**src/rtl/pratica_6_sequencer.sv**
```systemverilog
// -----------------------------------------------------------------------------
// pratica_6_sequencer
// Self-test controller for the practice-6 datapath. When started, it drives
// every input vector {M1,M2,M3,M4} from 0 to 15 in order. Each vector is held
// for DWELL_CYCLES cycles, and then the datapath response is sampled in a
// single cycle. Each response is compared with the golden nibble for that
// vector. At the end of the sweep the block reports the error count, the
// first failing vector and a pass flag.
//
// Ports
//   i_clk            system clock, rising edge
//   i_rst_n          synchronous active-low reset
//   i_start          level; accepted only in IDLE or DONE
//   i_abort          level; returns to IDLE, has priority over i_start
//   o_m_out[3:0]     datapath inputs {M1,M2,M3,M4}, M1 = bit 3
//   i_s_in[3:0]      datapath outputs {S1,S2,S3,S4}, S1 = bit 3
//   o_busy           sweep in progress
//   o_sample_strobe  one-cycle pulse during each SAMPLE cycle
//   o_done           sweep finished, results valid
//   o_pass           err_count == 0 (meaningful while o_done)
//   o_err_count[4:0] number of mismatching vectors, 0..16
//   o_fail_vec[3:0]  first mismatching vector
//   o_fail_valid     o_fail_vec holds a captured value
// -----------------------------------------------------------------------------
module pratica_6_sequencer #(
    parameter int          DWELL_CYCLES = 10,
    parameter logic [63:0] EXPECTED     = 64'hFEDC_BA98_7654_3210
) (
    input  logic       i_clk,
    input  logic       i_rst_n,
    input  logic       i_start,
    input  logic       i_abort,
    output logic [3:0] o_m_out,
    input  logic [3:0] i_s_in,
    output logic       o_busy,
    output logic       o_sample_strobe,
    output logic       o_done,
    output logic       o_pass,
    output logic [4:0] o_err_count,
    output logic [3:0] o_fail_vec,
    output logic       o_fail_valid
);

    localparam int             DW         = $clog2(DWELL_CYCLES + 1);
    localparam logic [DW-1:0] DWELL_LAST = DW'(DWELL_CYCLES - 1);

    typedef enum logic [1:0] {ST_IDLE, ST_WAIT, ST_SAMPLE, ST_DONE} state_t;

    state_t        r_state, w_state_nx;
    logic [3:0]    r_vec, w_vec_nx;
    logic [DW-1:0] r_dwell, w_dwell_nx;
    logic [4:0]    r_err, w_err_nx;
    logic [3:0]    r_fail_vec, w_fail_vec_nx;
    logic          r_fail_valid, w_fail_valid_nx;
    logic [3:0]    r_m_out, w_m_out_nx;
    logic          r_busy, w_busy_nx;
    logic          r_strobe, w_strobe_nx;
    logic          r_done, w_done_nx;
    logic          r_pass, w_pass_nx;

    logic w_accept;
    logic w_mismatch;

    assign w_accept   = i_start && !i_abort && (r_state == ST_IDLE || r_state == ST_DONE);
    assign w_mismatch = (i_s_in != EXPECTED[{r_vec, 2'b00} +: 4]);

    // State and all registered outputs.
    always_ff @(posedge i_clk) begin
        if (!i_rst_n) begin
            r_state      <= ST_IDLE;
            r_vec        <= '0;
            r_dwell      <= '0;
            r_err        <= '0;
            r_fail_vec   <= '0;
            r_fail_valid <= 1'b0;
            r_m_out      <= '0;
            r_busy       <= 1'b0;
            r_strobe     <= 1'b0;
            r_done       <= 1'b0;
            r_pass       <= 1'b0;
        end else begin
            r_state      <= w_state_nx;
            r_vec        <= w_vec_nx;
            r_dwell      <= w_dwell_nx;
            r_err        <= w_err_nx;
            r_fail_vec   <= w_fail_vec_nx;
            r_fail_valid <= w_fail_valid_nx;
            r_m_out      <= w_m_out_nx;
            r_busy       <= w_busy_nx;
            r_strobe     <= w_strobe_nx;
            r_done       <= w_done_nx;
            r_pass       <= w_pass_nx;
        end
    end

    // Next-state logic. Abort overrides everything else.
    always_comb begin
        w_state_nx = r_state;
        if (i_abort) begin
            w_state_nx = ST_IDLE;
        end else begin
            case (r_state)
                ST_IDLE, ST_DONE: if (i_start) w_state_nx = ST_WAIT;
                ST_WAIT:          if (r_dwell == DWELL_LAST) w_state_nx = ST_SAMPLE;
                ST_SAMPLE:        w_state_nx = (r_vec == 4'hF) ? ST_DONE : ST_WAIT;
                default:          w_state_nx = ST_IDLE;
            endcase
        end
    end

    // Output logic. This block computes the next value of every register
    // except the state. The output flags are decoded from the next state, so
    // they change on the same edge as the state they describe.
    always_comb begin
        w_vec_nx        = r_vec;
        w_dwell_nx      = r_dwell;
        w_err_nx        = r_err;
        w_fail_vec_nx   = r_fail_vec;
        w_fail_valid_nx = r_fail_valid;
        if (w_accept) begin
            w_vec_nx        = '0;
            w_dwell_nx      = '0;
            w_err_nx        = '0;
            w_fail_vec_nx   = '0;
            w_fail_valid_nx = 1'b0;
        end else if (i_abort) begin
            // Results are held; only the sweep position is cleared.
            w_vec_nx   = '0;
            w_dwell_nx = '0;
        end else begin
            case (r_state)
                ST_WAIT: w_dwell_nx = r_dwell + 1'b1;
                ST_SAMPLE: begin
                    if (w_mismatch) begin
                        w_err_nx = r_err + 5'd1;
                        if (!r_fail_valid) begin
                            w_fail_vec_nx   = r_vec;
                            w_fail_valid_nx = 1'b1;
                        end
                    end
                    if (r_vec != 4'hF) begin
                        w_vec_nx   = r_vec + 4'd1;
                        w_dwell_nx = '0;
                    end
                end
                default: ;
            endcase
        end

        w_busy_nx   = (w_state_nx == ST_WAIT) || (w_state_nx == ST_SAMPLE);
        w_strobe_nx = (w_state_nx == ST_SAMPLE);
        w_done_nx   = (w_state_nx == ST_DONE);
        // pass includes the final vector-15 comparison because it uses w_err_nx.
        w_pass_nx   = w_done_nx && (w_err_nx == 5'd0);
        w_m_out_nx  = w_busy_nx ? w_vec_nx : 4'h0;
    end

    assign o_m_out         = r_m_out;
    assign o_busy          = r_busy;
    assign o_sample_strobe = r_strobe;
    assign o_done          = r_done;
    assign o_pass          = r_pass;
    assign o_err_count     = r_err;
    assign o_fail_vec      = r_fail_vec;
    assign o_fail_valid    = r_fail_valid;

endmodule

```
**config.mk**
```make
export PLATFORM = asap7
export DESIGN_NAME = pratica_6_sequencer
export DESIGN_NICKNAME = d
export VERILOG_FILES = /design/src/rtl/pratica_6_sequencer.sv
export SDC_FILE = /design/constraint.sdc
export NUM_CORES = 1
export LEC_CHECK = 0
export BUFFER_PORTS_ARGS = -buffer_cell BUFx2_ASAP7_75t_R
export CAP_MARGIN = 20
export CORE_MARGIN = 1.5
export CORE_UTILIZATION = 30
export CORNER = BC
export DETAILED_ROUTE_END_ITERATION = 6
export HOLD_SLACK_MARGIN = 3.0
export SYNTH_ARGS = -nofsm -noshare
export SYNTH_HDL_FRONTEND = slang
export SYNTH_SLANG_ARGS = --single-unit
```
**constraint.sdc**
```tcl
# times in ps, capacitances in fF
create_clock -name i_clk -period 240 [get_ports i_clk]
set_input_delay 36 -clock i_clk [delete_from_list [all_inputs] [get_ports i_clk]]
set_output_delay 36 -clock i_clk [all_outputs]
set_load 10 [all_outputs]
```
* Word-level counts from Yosys, hierarchy flattened
Index checks and enable logic that the tools add are counted.
Word-level totals: bits in registers 28, bits of input ports 8
Cells by class: add/subtract/negate cells 3, equal/unequal tests 11, shifts and indexed selects 1, mux-type cells 15, bitwise operators 3, reduce and logical (&&, ||, !) cells 16
Operators by type and width (number):
- 64-bit by 7-bit variable part select with 4-bit output (first input constant) | 1
- 4-bit 2-to-1 mux | 5
- 5-bit 2-to-1 mux | 4
- 4-bit by 1-bit adder with 4-bit output (second input constant) | 2
- 2-bit equality test (second input constant) | 4
- 4-bit equality test (second input constant) | 2
- 2-bit 2-to-1 mux | 4
- 4-bit case mux with 2 select lines | 1
- 2-bit case mux with 3 select lines | 1
- 5-bit by 1-bit adder with 5-bit output (second input constant) | 1
- 5-bit logical NOT | 1
- 2-bit by 1-bit equality test with 1-bit output (second input constant) | 2
- 4-bit != test | 1
- 4-bit != test (second input constant) | 1
- 2-bit AND reduction | 2
- 4-bit AND reduction | 1
- 2-bit OR reduction | 2
- 1-bit logical AND | 3
- 1-bit inverter | 3
- 3-bit AND reduction | 1
- 3-bit OR reduction | 1
- 2-bit logical NOT | 1
- 1-bit logical OR | 2
- 2-bit != test (second input constant) | 1
- 2 further kinds | 2

* Depth between registers and ports, before layout
Gate-level depths: netlist of run 1.
depth after elaboration 8, depth in mapped cells 7, depth with buffers taken out 5

* Worst setup path after synthesis of run 1
OpenSTA, ideal clock, no wires.
kind reg-to-reg, start register r_vec[1], end register r_pass (netlist: o_pass), library setup time 10.1 ps, data arrival time 177.9 ps, data required time 229.9 ps, path slack 52.0 ps, cell stages (with the launch flop) 6, path buffers 0, clock period less this slack 188.0 ps, cell sequence DFFHQNx1 XNOR2x2 OR4x1 NAND3x1 XNOR2x2 OA211x2
Between the ends: longest elaborated chain between the ends 8, elaborated cells on any way between the ends 13
Ends and longest elaborated chain:
- start: declaration | RTL line 50 | logic [3:0] r_vec, w_vec_nx;
- start signal: assignment | RTL line 83 | r_vec <= w_vec_nx;
- 64-bit by 7-bit variable part select with 4-bit output | RTL line 65 | assign w_mismatch = (i_s_in != EXPECTED[{r_vec, 2'b00} +: 4]);
- 4-bit != test | RTL line 65
- 5-bit 2-to-1 mux | RTL line 134 | if (w_mismatch) begin
- 5-bit 2-to-1 mux | RTL line 131 | case (r_state)
- 5-bit 2-to-1 mux | RTL line 126 | end else if (i_abort) begin
- 5-bit 2-to-1 mux | RTL line 120 | if (w_accept) begin
- 5-bit logical NOT | RTL line 154 | w_pass_nx = w_done_nx && (w_err_nx == 5'd0);
- 1-bit logical AND (*) | RTL line 154
- end signal: assignment | RTL line 92 | r_pass <= w_pass_nx;
- end: declaration | RTL line 59 | logic r_pass, w_pass_nx;
Every way passes the cells marked *; elsewhere a longest branch is shown, timed or not. A chain may end at the register's enable or synchronous reset.

* Final worst setup path of run 1
start register r_vec[0], end register r_pass (netlist: o_pass)
The elaborated chain is that of the path after synthesis.

==> metrics.log, run 1 <==
[metrics] CP most frequent cell: XNOR2x2_ASAP7_75t_R
[metrics] area of the core: 67.4 um^2
[metrics] top library cells by usage in the layout, fill and taps aside: BUFx2_ASAP7_75t_R, DFFHQNx1_ASAP7_75t_R, INVx1_ASAP7_75t_R
[metrics] IO buf count: 25
[metrics] cell family contributing the most delay on the critical path: flip-flops
[metrics] startpoint class of the critical path: flop
[metrics] # nets final: 194
[metrics] maximum frequency from static timing analysis: 5050 MHz
[metrics] kind of end point of the critical path: flop
[metrics] Critical Path, Cell by Cell: XNOR2x2 -> OR4x1 -> NAND3x1 -> XNOR2x2 -> OA211x2
[metrics] pin slew with the least headroom to its limit: 52.0 ps
[metrics] number of buffers inserted during clock tree synthesis: 3
[metrics] P_leak: 15.1 nW
[metrics] Post-route DRC: 0
[metrics] PD cells: 11,100 nW/um^2
[metrics] HPWL after DPL: 269 um
[metrics] Arr. time, crit path: 227 ps
[metrics] maximum number of pins on one net before global-route repair: 15
[metrics] Yosys warning total: 1
[metrics] share of the synthesized area in the top cell type: 39.0%
[metrics] number of maximum-capacitance constraint violations: 0
[metrics] post-synthesis average cell area: 0.129 um^2
[metrics] antenna cell count: 0
[metrics] Place WS: 40.9 ps
[metrics] post-synthesis instance area: 20.9 um^2
[metrics] Required @ worst endpoint: 269 ps
[metrics] clock period minus worst slack: 198 ps
[metrics] first-iteration detailed-routing DRC count: 31
[metrics] net count of the mapped netlist: 170
[metrics] Row Count: 30
[metrics] via count: 1,287
[metrics] boundary pin count: 26
[metrics] Slowest cell on crit path: DFFHQNx1_ASAP7_75t_R
[metrics] clock-pin transition on the worst setup and hold timing paths: 33 ps
[metrics] cell types with the largest area share after synthesis: DFFHQNx1_ASAP7_75t_R, XNOR2x2_ASAP7_75t_R, INVx1_ASAP7_75t_R
[metrics] worst voltage drop across the vdd grid: 0.00347 V
[metrics] Max-Slew Margin vs Limit: 83.7%
[metrics] Final ANT Viol Nets: 0
[metrics] placed insts: 241
[metrics] unrepaired setup endpoints after global routing: no
[metrics] Synth-to-Final Area Change: 14.8%
[metrics] largest stage delay on the critical path: 60 ps
[metrics] count of cells resized by post-cts repair: 0
[metrics] setup bufs post-CTS: 0
[metrics] global-route wire length before repair: 555 um
[metrics] post-cts hold buffer count: 0
[metrics] fraction of the cycle the final worst path needs: 82.5%
[metrics] number of cells in the finished layout apart from fillers: 244
[metrics] Fill cells: 326
[metrics] Max Transition Viols Final: 0
[metrics] post-synthesis cell count: 162
[metrics] htree depth: 1
[metrics] footprint of the multi-input gates: 10.7 um^2
[metrics] most used flip-flop cell after synthesis: DFFHQNx1_ASAP7_75t_R
[metrics] post-synthesis cell type count: 27
[metrics] share of final-layout standard cells stronger than drive strength 1: 38.6%
[metrics] die footprint: 129 um^2
[metrics] number of clock sinks: 28
[metrics] worst path setup slack after routing: 42.0 ps
[metrics] total iterations of the first detailed-routing run: 3
[metrics] number of vias per cell after detailed routing: 5.27
[metrics] starting density of the core: 31.1%
[metrics] kind of critical path: reg -> reg
[metrics] path class of the lowest-slack min-delay path: in -> reg
[metrics] Detailed Route WL: 339 um
[metrics] number of buffer and inverter stages on the critical path: 0
[metrics] Final GP Congestion: 0.512
[metrics] final global-route overflow total: 0
[metrics] area used by sequential logic in the layout: 8.16 um^2
[metrics] cell chosen for the clock root: BUFx2_ASAP7_75t_R
[metrics] outcome: completed
[metrics] dominant cell type by area after synthesis: DFFHQNx1_ASAP7_75t_R
[metrics] detail-routed net length per standard cell: 1.39 um
[metrics] highest fanout seen on the critical path: 7
[metrics] FFs w/ async S/R, synth: 0%
[metrics] insertion delay to the later sink of the worst-skew pair: 37 ps
[metrics] part of the Yosys area used for sequential elements: 39.0%
[metrics] Clock Tree Buf Depth: 2
[metrics] GRT Overall Usage: 3.39%
[metrics] number of failing hold endpoints at the final stage: 0
[metrics] Clock Skew: 3.63 ps
[metrics] clock tree from TritonCTS: done
[metrics] vertical die dimension: 11.4 um
[metrics] endpoints failing setup: 0
[metrics] FF+latch count, synth: 28
[metrics] die extent in x: 11.4 um
[metrics] Final TNS setup: 0 ps
[metrics] via count of the first global-routing pass: 1,229
final cells by class:
type                            count  area share [%]
Clock buffer                        3           0.910
Timing Repair Buffer               26            7.95
Sequential cell                    28            34.0
Tap cell                           60            7.28
Inverter                           28            5.16
Multi-Input combinational cell     99            44.7
state kept, by name (all words and copies together), names as in the netlist:
signal           cells
o_done               1
r_vec                4
o_fail_vec           4
r_dwell              4
o_m_out              4
r_state              2
o_pass               1
o_err_count          5
o_fail_valid         1
o_sample_strobe      1
o_busy               1
worst reg2reg max path, stage delays in order (launching register included):
cell and delay (ps):
DFFHQNx1_ASAP7_75t_R 60, XNOR2x2_ASAP7_75t_R 32, OR4x1_ASAP7_75t_R 33, NAND3x1_ASAP7_75t_R 20, XNOR2x2_ASAP7_75t_R 26, OA211x2_ASAP7_75t_R 19
layer usage:
metal  GRT usage [%]  routed length (um)
M2              7.81                 147
M7                 0                   0
M3              5.77                 142
M5              1.25                  17
M4              1.88                  31
M6                 0                   0
path summary, 6_finish.rpt:
check / depth (start not counted) / to / startpoint / slack (ps)
worst max-delay path: 5 / o_pass$_SDFF_PN0_ / r_vec[0]$_SDFF_PN0_ / 42
worst min-delay path: 2 / r_vec[2]$_SDFF_PN0_ / i_rst_n / 14
worst max register to register: 5 / o_pass$_SDFF_PN0_ / r_vec[0]$_SDFF_PN0_ / 42
worst min register to register: 2 / o_fail_valid$_SDFFE_PP0P_ / o_fail_valid$_SDFFE_PP0P_ / 49
per-stage QoR:
step	util [%]	hold slack [ps]	total power [W]	area, um^2
3_3_place_gp	35.3	48.2	0.000206	23.8
2_1_floorplan	-	38.9	0.000201	20.9
3_5_place_dp	35.3	48.2	0.000206	23.8
5_1_grt	35.7	13.1	0.000272	24.0
4_1_cts	35.7	13.0	0.000268	24.0
6_report	35.7	13.7	0.000266	24.0
cell usage after synthesis, types with 2 or more instances:
cell / n
AND2x4_ASAP7_75t_R: 3
OR3x1_ASAP7_75t_R: 6
BUFx2_ASAP7_75t_R: 3
OA21x2_ASAP7_75t_R: 5
DFFHQNx1_ASAP7_75t_R: 28
OR4x1_ASAP7_75t_R: 5
XNOR2x2_ASAP7_75t_R: 8
XOR2x2_ASAP7_75t_R: 5
AO21x1_ASAP7_75t_R: 7
NAND3x1_ASAP7_75t_R: 2
AND2x2_ASAP7_75t_R: 9
BUFx6f_ASAP7_75t_R: 3
OAI21x1_ASAP7_75t_R: 3
INVx1_ASAP7_75t_R: 27
AND3x1_ASAP7_75t_R: 5
AND4x1_ASAP7_75t_R: 4
NOR2x1_ASAP7_75t_R: 11
NAND2x1_ASAP7_75t_R: 12
OA211x2_ASAP7_75t_R: 8
power breakdown:
group | total, W | switching, W | internal [W]
sequential | 0.000176 | 0.000000644 | 0.000175
combinational | 0.0000229 | 0.0000123 | 0.0000106
clock | 0.0000668 | 0.0000495 | 0.0000173
total | 0.000266 | 0.0000624 | 0.000203
kinds of logic after synthesis:
logic type | count (synthesis) | share of synthesized area (%)
DFF | 28 | 39.0
AOI/OAI and AO/OA | 26 | 13.9
xor gates and xnor gates | 13 | 9.97
buffers and inverters | 35 | 9.62
and+or+nand+nor | 60 | 27.5
Note: power is estimated with default switching activity, not from simulation.
==> run 2: changes to the inputs <==
Clock period 240 ps to 170 ps, I/O delays scaled along.
==> run 2 against run 1 <==
Compared with the run above: power increased by 51%; final cell count rose by 14%; global-route usage increased by 0.31 points; the run now ends with setup timing unresolved; hold slack got worse by 2.5 ps; first-iteration DRC count grew 19%.
==> metrics.log, run 2 (synthesized netlist as in run 1, its figures left out) <==
[metrics] outcome: complete, but fails checks
[metrics] failing checks: setup timing
[metrics] # nets final: 226 (+16%)
[metrics] Synth-to-Final Area Change: 30.1%
[metrics] beginning of the worst register-to-register path: r_vec[1]$_SDFF_PN0_
[metrics] path class of the lowest-slack min-delay path: in -> reg
[metrics] starting density of the core: 31.1% (unchanged)
[metrics] internal portion of total power: 0.000307 W (+51%)
[metrics] antenna cell count: 0 (unchanged)
[metrics] Post-route DRC: 0 (unchanged)
[metrics] number of buffers inserted during clock tree synthesis: 3 (unchanged)
[metrics] die extent in x: 11.4 um (unchanged)
[metrics] Critical Path, Cell by Cell: BUFx6f -> XOR2x2 -> AND4x2 -> OR4x1 -> XNOR2x2 -> AND2x2
[metrics] htree depth: 1 (unchanged)
[metrics] largest stage delay on the critical path: 51 ps (-9 ps)
[metrics] Clock Tree Buf Depth: 2 (unchanged)
[metrics] unrepaired setup endpoints after global routing: yes
[metrics] R2R cell count: 6 (+1)
[metrics] share of final-layout standard cells stronger than drive strength 1: 49.8% (+11 points)
[metrics] source of the worst hold timing path: i_start
[metrics] die footprint: 129 um^2 (unchanged)
[metrics] area of the core: 67.4 um^2 (unchanged)
[metrics] area used by sequential logic in the layout: 8.18 um^2 (+0.18%)
[metrics] cell family contributing the most delay on the critical path: simple AND/OR/NAND/NOR gates
[metrics] clock tree from TritonCTS: done
[metrics] IO buf count: 25 (unchanged)
[metrics] boundary pin count: 26 (unchanged)
[metrics] P_leak: 19.9 nW (+32%)
[metrics] via count of the first global-routing pass: 1,405 (+14%)
[metrics] final global-route overflow total: 0 (unchanged)
[metrics] most frequent standard cell in the layout excluding fill and tap cells: BUFx3_ASAP7_75t_R
[metrics] highest fanout seen on the critical path: 4 (-3)
[metrics] via count: 1,418 (+10%)
[metrics] endpoints failing setup: 13 (+13)
[metrics] HPWL after DPL: 295 um (+9.6%)
[metrics] clock-pin transition on the worst setup and hold timing paths: 35 ps (+2 ps)
[metrics] PD cells: 14,800 nW/um^2 (+34%)
[metrics] maximum number of pins on one net before global-route repair: 16 (+1)
[metrics] Detailed Route WL: 375 um (+11%)
[metrics] cell chosen for the clock root: BUFx2_ASAP7_75t_R
[metrics] kind of critical path: reg -> reg
[metrics] vertical die dimension: 11.4 um (unchanged)
[metrics] startpoint class of the critical path: flop
[metrics] maximum frequency from static timing analysis: 5590 MHz (+11%)
[metrics] area post-placement: 25.6 um^2 (+7.7%)
[metrics] kind of end point of the critical path: flop
[metrics] logic gate share of total power: 9.9% (+1.3 points)
[metrics] part of the power in the clock network: 28.3% (+3.2 points)
[metrics] worst path setup slack after routing: -8.74 ps (-50.8 ps)
[metrics] Fill cells: 330 (+1.2%)
[metrics] max FFs per register: 5 (unchanged)
[metrics] Required @ worst endpoint: 202 ps (-68 ps)
[metrics] Clock Skew: 3.73 ps (+0.102 ps)
[metrics] fraction of the cycle the final worst path needs: 105% (+23 points)
[metrics] Net Sw Power: 0.0000950 W (+52%)
[metrics] Final TNS setup: -66.0 ps (-66.0 ps)
[metrics] footprint of the multi-input gates: 10.9 um^2 (+1.4%)
[metrics] total iterations of the first detailed-routing run: 3 (unchanged)
[metrics] clock period minus worst slack: 179 ps (-19.2 ps)
[metrics] Hold WS: 11.2 ps (-2.55 ps)
[metrics] Max-Slew Margin vs Limit: 86.8% (+3.1 points)
[metrics] Max Transition Viols Final: 0 (unchanged)
[metrics] Non-Filler Cell Area, Final: 27.2 um^2 (+13%)
[metrics] detail-routed net length per standard cell: 1.35 um (-2.6%)
[metrics] number of vias per cell after detailed routing: 5.12 (-2.9%)
[metrics] first-iteration detailed-routing DRC count: 37 (+19%)
[metrics] global-route wire length before repair: 604 um (+8.8%)
[metrics] Sw Share: 23.6% (+0.12 points)
[metrics] Final ANT Viol Nets: 0 (unchanged)
[metrics] number of cells on the worst hold path: 2 (unchanged)
[metrics] number of clock sinks: 28 (unchanged)
[metrics] number of failing hold endpoints at the final stage: 0 (unchanged)
[metrics] worst voltage drop across the vdd grid: 0.00374 V (+7.9%)
[metrics] number of maximum-capacitance constraint violations: 0 (unchanged)
[metrics] FF-to-FF End: o_err_count[2]$_SDFF_PN0_
[metrics] top library cells by usage in the layout, fill and taps aside: BUFx3_ASAP7_75t_R, BUFx2_ASAP7_75t_R, INVx1_ASAP7_75t_R, DFFHQNx1_ASAP7_75t_R
[metrics] Final GP Congestion: 0.514 (+0.47%)
[metrics] GRT Overall Usage: 3.70% (+0.31 points)
[metrics] PnR Total Power: 0.000402 W (+51%)
[metrics] number of buffer and inverter stages on the critical path: 1 (+1)
[metrics] Slowest cell on crit path: DFFHQNx2_ASAP7_75t_R
[metrics] Arr. time, crit path: 210 ps (-17 ps)
[metrics] pin slew with the least headroom to its limit: 42.1 ps (-9.86 ps)
[metrics] sequential share of power: 61.8% (-4.5 points)
[metrics] insertion delay to the later sink of the worst-skew pair: 39 ps (about the same)
[metrics] Row Count: 30 (unchanged)
[metrics] reg-to-reg slack, setup: -9 ps (-51 ps)
[metrics] Hold Path Sink: r_state[0]$_SDFF_PN0_
[run 2: what timing repair did]
item | CTS | global route
setup endpoints to repair | 14 | 21
endpoints found under the hold margin | 1 | 0
hold buffers | 1 | 0
resized for setup | 4 | 1
setup buffers | 9 | 2
pin swaps | 14 | 14
[run 2: worst max path at each step]
stage / cells after the start / startpoint / slack, ps / to
after floorplan: 6 / r_vec[3]$_SDFF_PN0_ / -18 / o_pass$_SDFF_PN0_
after global placement: 5 / r_vec[3]$_SDFF_PN0_ / -17 / o_pass$_SDFF_PN0_
after detailed placement: 5 / r_vec[3]$_SDFF_PN0_ / -19 / o_pass$_SDFF_PN0_
after CTS: 5 / r_vec[1]$_SDFF_PN0_ / -11 / o_pass$_SDFF_PN0_
after global routing: 5 / r_vec[3]$_SDFF_PN0_ / -13 / o_pass$_SDFF_PN0_
final: 6 / r_vec[1]$_SDFF_PN0_ / -9 / o_err_count[2]$_SDFF_PN0_
[run 2: layer usage]
metal | vias up | wire [um] | GRT usage [%]
M7 | - | 0 | 0
M6 | 0 | 0 | 0
M5 | 0 | 11 | 1.06
M4 | 12 | 34 | 1.92
M3 | 56 | 171 | 7.01
M2 | 719 | 157 | 8.09
M1 | 631 | - | -
[run 2: area by class of cell]
type	instances	area share (%)
flip-flops and latches	28	30.0
clock buffers	4	1.23
repair buffers	58	17.7
multi-input cells	99	40.0
well taps	60	6.43
inverters	28	4.55
[run 2: power groups by stage]
stage / Combinational [W] / Clock, W / Sequential [W]
after floorplan: 0.0000249 / 0 / 0.000258
after global placement: 0.0000367 / 0 / 0.000258
after detailed placement: 0.0000367 / 0 / 0.000258
after CTS: 0.0000390 / 0.000117 / 0.000249
after global routing: 0.0000419 / 0.000123 / 0.000249
final: 0.0000400 / 0.000114 / 0.000249
[run 2: metrics by stage]
step / instances / worst slack (ps) / utilization [%]
2_1_floorplan: 162 / -17.8 / -
3_3_place_gp: 261 / -16.7 / 38.1
3_5_place_dp: 261 / -19.0 / 38.1
4_1_cts: 275 / -11.3 / 40.1
5_1_grt: 277 / -13.2 / 40.4
6_report: 277 / -8.74 / 40.4
==> run 3: changes to the inputs <==
Settings changed: CELL_PAD_IN_SITES_DETAIL_PLACEMENT from default to 0, CELL_PAD_IN_SITES_GLOBAL_PLACEMENT from default to 1, PLACE_DENSITY_LB_ADDON from default to 0.1.
==> run 3 against run 2 <==
Compared with the run above: the run still ends with setup timing unresolved; final area rose by 0.96%; critical path type unchanged; fmax down 0.49%; hold slack worse by 1.5 ps; routed wire length up 8.8%; first-iteration DRC count is 43% lower; power up 1.4%; critical path depth decreased by 1.
==> metrics.log, run 3 (synthesized netlist as in run 1, its figures left out) <==
[metrics] fraction of the cycle the final worst path needs: 106% (+0.52 points)
[metrics] Max Transition Viols Final: 0 (unchanged)
[metrics] final global-route overflow total: 0 (unchanged)
[metrics] Synth-to-Final Area Change: 31.4%
[metrics] Post-route DRC: 0 (unchanged)
[metrics] R2R cell count: 5 (-1)
[metrics] vertical die dimension: 11.4 um (unchanged)
[metrics] number of clock sinks: 28 (unchanged)
[metrics] top library cells by usage in the layout, fill and taps aside: BUFx3_ASAP7_75t_R, BUFx2_ASAP7_75t_R, INVx1_ASAP7_75t_R
[metrics] Place WS: -21.9 ps (-2.94 ps)
[metrics] outcome: complete, but fails checks
[metrics] area of the core: 67.4 um^2 (unchanged)
[metrics] pin slew with the least headroom to its limit: 41.4 ps (-0.767 ps)
[metrics] Clock Tree Buf Depth: 2 (unchanged)
[metrics] failing checks: setup timing
[metrics] path class of the lowest-slack min-delay path: in -> reg
[metrics] Detailed Route WL: 408 um (+8.8%)
[metrics] IO buf count: 25 (unchanged)
[metrics] DR WL M3: 186 um (+8.8%)
[metrics] total iterations of the first detailed-routing run: 2 (-1)
[metrics] via count: 1,491 (+5.1%)
[metrics] detail-routed net length per standard cell: 1.47 um (+8.4%)
[metrics] PD cells: 14,800 nW/um^2 (+0.43%)
[metrics] P_leak: 20.4 nW (+2.5%)
[metrics] WL M2: 181 um (+15%)
[metrics] clock period minus worst slack: 180 ps (+0.883 ps)
[metrics] largest stage delay on the critical path: 50 ps (about the same)
[metrics] launch point of the critical path: r_vec[1]$_SDFF_PN0_
[metrics] highest fanout seen on the critical path: 3 (-1)
[metrics] endpoints failing setup: 13 (unchanged)
[metrics] startpoint class of the critical path: flop
[metrics] die footprint: 129 um^2 (unchanged)
[metrics] Row Count: 30 (unchanged)
[metrics] kind of critical path: reg -> reg
[metrics] antenna cell count: 0 (unchanged)
[metrics] number of vias per cell after detailed routing: 5.36 (+4.8%)
[metrics] DR WL M4: 24 um (-29%)
[metrics] Slowest cell on crit path: DFFHQNx2_ASAP7_75t_R
[metrics] Final TNS setup: -70.9 ps (-4.92 ps)
[metrics] Required @ worst endpoint: 202 ps (about the same)
[metrics] clock-pin transition on the worst setup and hold timing paths: 36 ps (+2 ps)
[metrics] beginning of the worst register-to-register path: r_vec[1]$_SDFF_PN0_
[metrics] kind of end point of the critical path: flop
[metrics] first-iteration detailed-routing DRC count: 21 (-43%)
[metrics] worst path setup slack after routing: -9.63 ps (-0.883 ps)
[metrics] worst voltage drop across the vdd grid: 0.00379 V (+1.2%)
[metrics] Final ANT Viol Nets: 0 (unchanged)
[metrics] max FFs per register: 5 (unchanged)
[metrics] most frequent standard cell in the layout excluding fill and tap cells: BUFx3_ASAP7_75t_R
[metrics] insertion delay to the later sink of the worst-skew pair: 39 ps (about the same)
[metrics] Fill cells: 353 (+7.0%)
[metrics] maximum number of pins on one net before global-route repair: 16 (unchanged)
[metrics] via count of the first global-routing pass: 1,433 (+2.0%)
[metrics] htree depth: 1 (unchanged)
[metrics] number of failing hold endpoints at the final stage: 0 (unchanged)
[metrics] cell chosen for the clock root: BUFx2_ASAP7_75t_R
[metrics] global-route wire length before repair: 643 um (+6.5%)
[metrics] number of buffers inserted during clock tree synthesis: 3 (unchanged)
[metrics] number of maximum-capacitance constraint violations: 0 (unchanged)
[metrics] HPWL after DPL: 326 um (+11%)
[metrics] Arr. time, crit path: 211 ps (about the same)
[metrics] Critical Path, Cell by Cell: XNOR2x2 -> OR4x1 -> NAND3x1 -> XNOR2x2 -> OA211x2
[metrics] unrepaired setup endpoints after global routing: yes
[metrics] FF-to-FF End: o_pass$_SDFF_PN0_
[metrics] Max-Slew Margin vs Limit: 87.1% (+0.24 points)
[metrics] footprint of the multi-input gates: 11.1 um^2 (+1.5%)
[metrics] area used by sequential logic in the layout: 8.19 um^2 (+0.18%)
[metrics] share of final-layout standard cells stronger than drive strength 1: 52.8% (+3.0 points)
[metrics] die extent in x: 11.4 um (unchanged)
[metrics] critical path capture point: o_pass$_SDFF_PN0_
[metrics] boundary pin count: 26 (unchanged)
[metrics] GRT Overall Usage: 3.90% (+0.20 points)
[metrics] reg-to-reg slack, setup: -10 ps (about the same)
[metrics] maximum frequency from static timing analysis: 5570 MHz (-0.49%)
[metrics] clock tree from TritonCTS: done
[metrics] CP most frequent cell: XNOR2x2_ASAP7_75t_R
[metrics] starting density of the core: 31.1% (unchanged)
[metrics] # nets final: 227 (+0.44%)
[metrics] Clock Skew: 3.22 ps (-0.511 ps)
[metrics] Final GP Congestion: 0.512 (-0.45%)
==> run 3: how the worst min path moves through the flow <==
| stage | start | to | slack [ps] | depth (start not counted) |
|---|---|---|---|---|
| 2_1_floorplan | i_rst_n | r_vec[2]$_SDFF_PN0_ | 28 | 1 |
| 3_3_place_gp | i_rst_n | r_vec[2]$_SDFF_PN0_ | 46 | 2 |
| 3_5_place_dp | i_rst_n | r_vec[2]$_SDFF_PN0_ | 45 | 2 |
| 4_1_cts | i_start | r_state[0]$_SDFF_PN0_ | 9 | 2 |
| 5_1_grt | i_start | r_state[0]$_SDFF_PN0_ | 9 | 2 |
| 6_report | i_start | r_state[0]$_SDFF_PN0_ | 10 | 2 |
==> run 3: worst max-delay path, delay by kind of cell, from the launching register on <==
| family | cells | cell delay (ps) |
|---|---|---|
| and+or+nand+nor | 2 | 50 |
| AOI/OAI and AO/OA | 1 | 19 |
| xor gates and xnor gates | 2 | 53 |
| DFF | 1 | 50 |
==> run 3: report_power, final <==
part / total (W) / internal [W] / switching, W / leakage, nW
clock: 0.000118 / 0.0000385 / 0.0000795 / 0.217
sequential: 0.000249 / 0.000248 / 0.000000969 / 4.71
combinational: 0.0000410 / 0.0000210 / 0.0000200 / 15.5
total: 0.000408 / 0.000307 / 0.000100 / 20.4
==> run 3: cell type report <==
type                            instances  share of cell area (%)
Inverter                               28                    4.51
Clock buffer                            4                    1.22
Sequential cell                        28                    29.8
Tap cell                               60                    6.37
Multi-Input combinational cell         99                    40.2
Timing Repair Buffer                   59                    17.9
==> run 3: repair_timing <==
item,4_1_cts,5_1_grt
resized for setup,7,7
setup endpoints to repair,15,23
pin swaps,11,10
hold buffers,1,0
hold endpoints to repair,1,0
setup buffers,9,1
cloned,0,0
==> run 3: per-layer routing <==
layer	global-route usage, %	up-vias	share of wire (%)
M3	7.82	41	46
M6	0	0	0
M4	1.25	16	5.9
M5	1.29	0	3.9
M7	0	-	0
M1	-	633	-
M2	8.56	801	44
==> run 3: metrics by stage <==
step	hold slack [ps]	utilization (%)	cell area [um^2]	total power, W	instances
CTS	8.78	40.3	27.2	0.000410	277
global route	9.31	40.8	27.5	0.000417	278
detailed placement	45.5	38.2	25.7	0.000295	263
floorplan	28.4	-	21.0	0.000283	162
finish	9.64	40.8	27.5	0.000408	278
global placement	45.6	38.2	25.7	0.000295	263
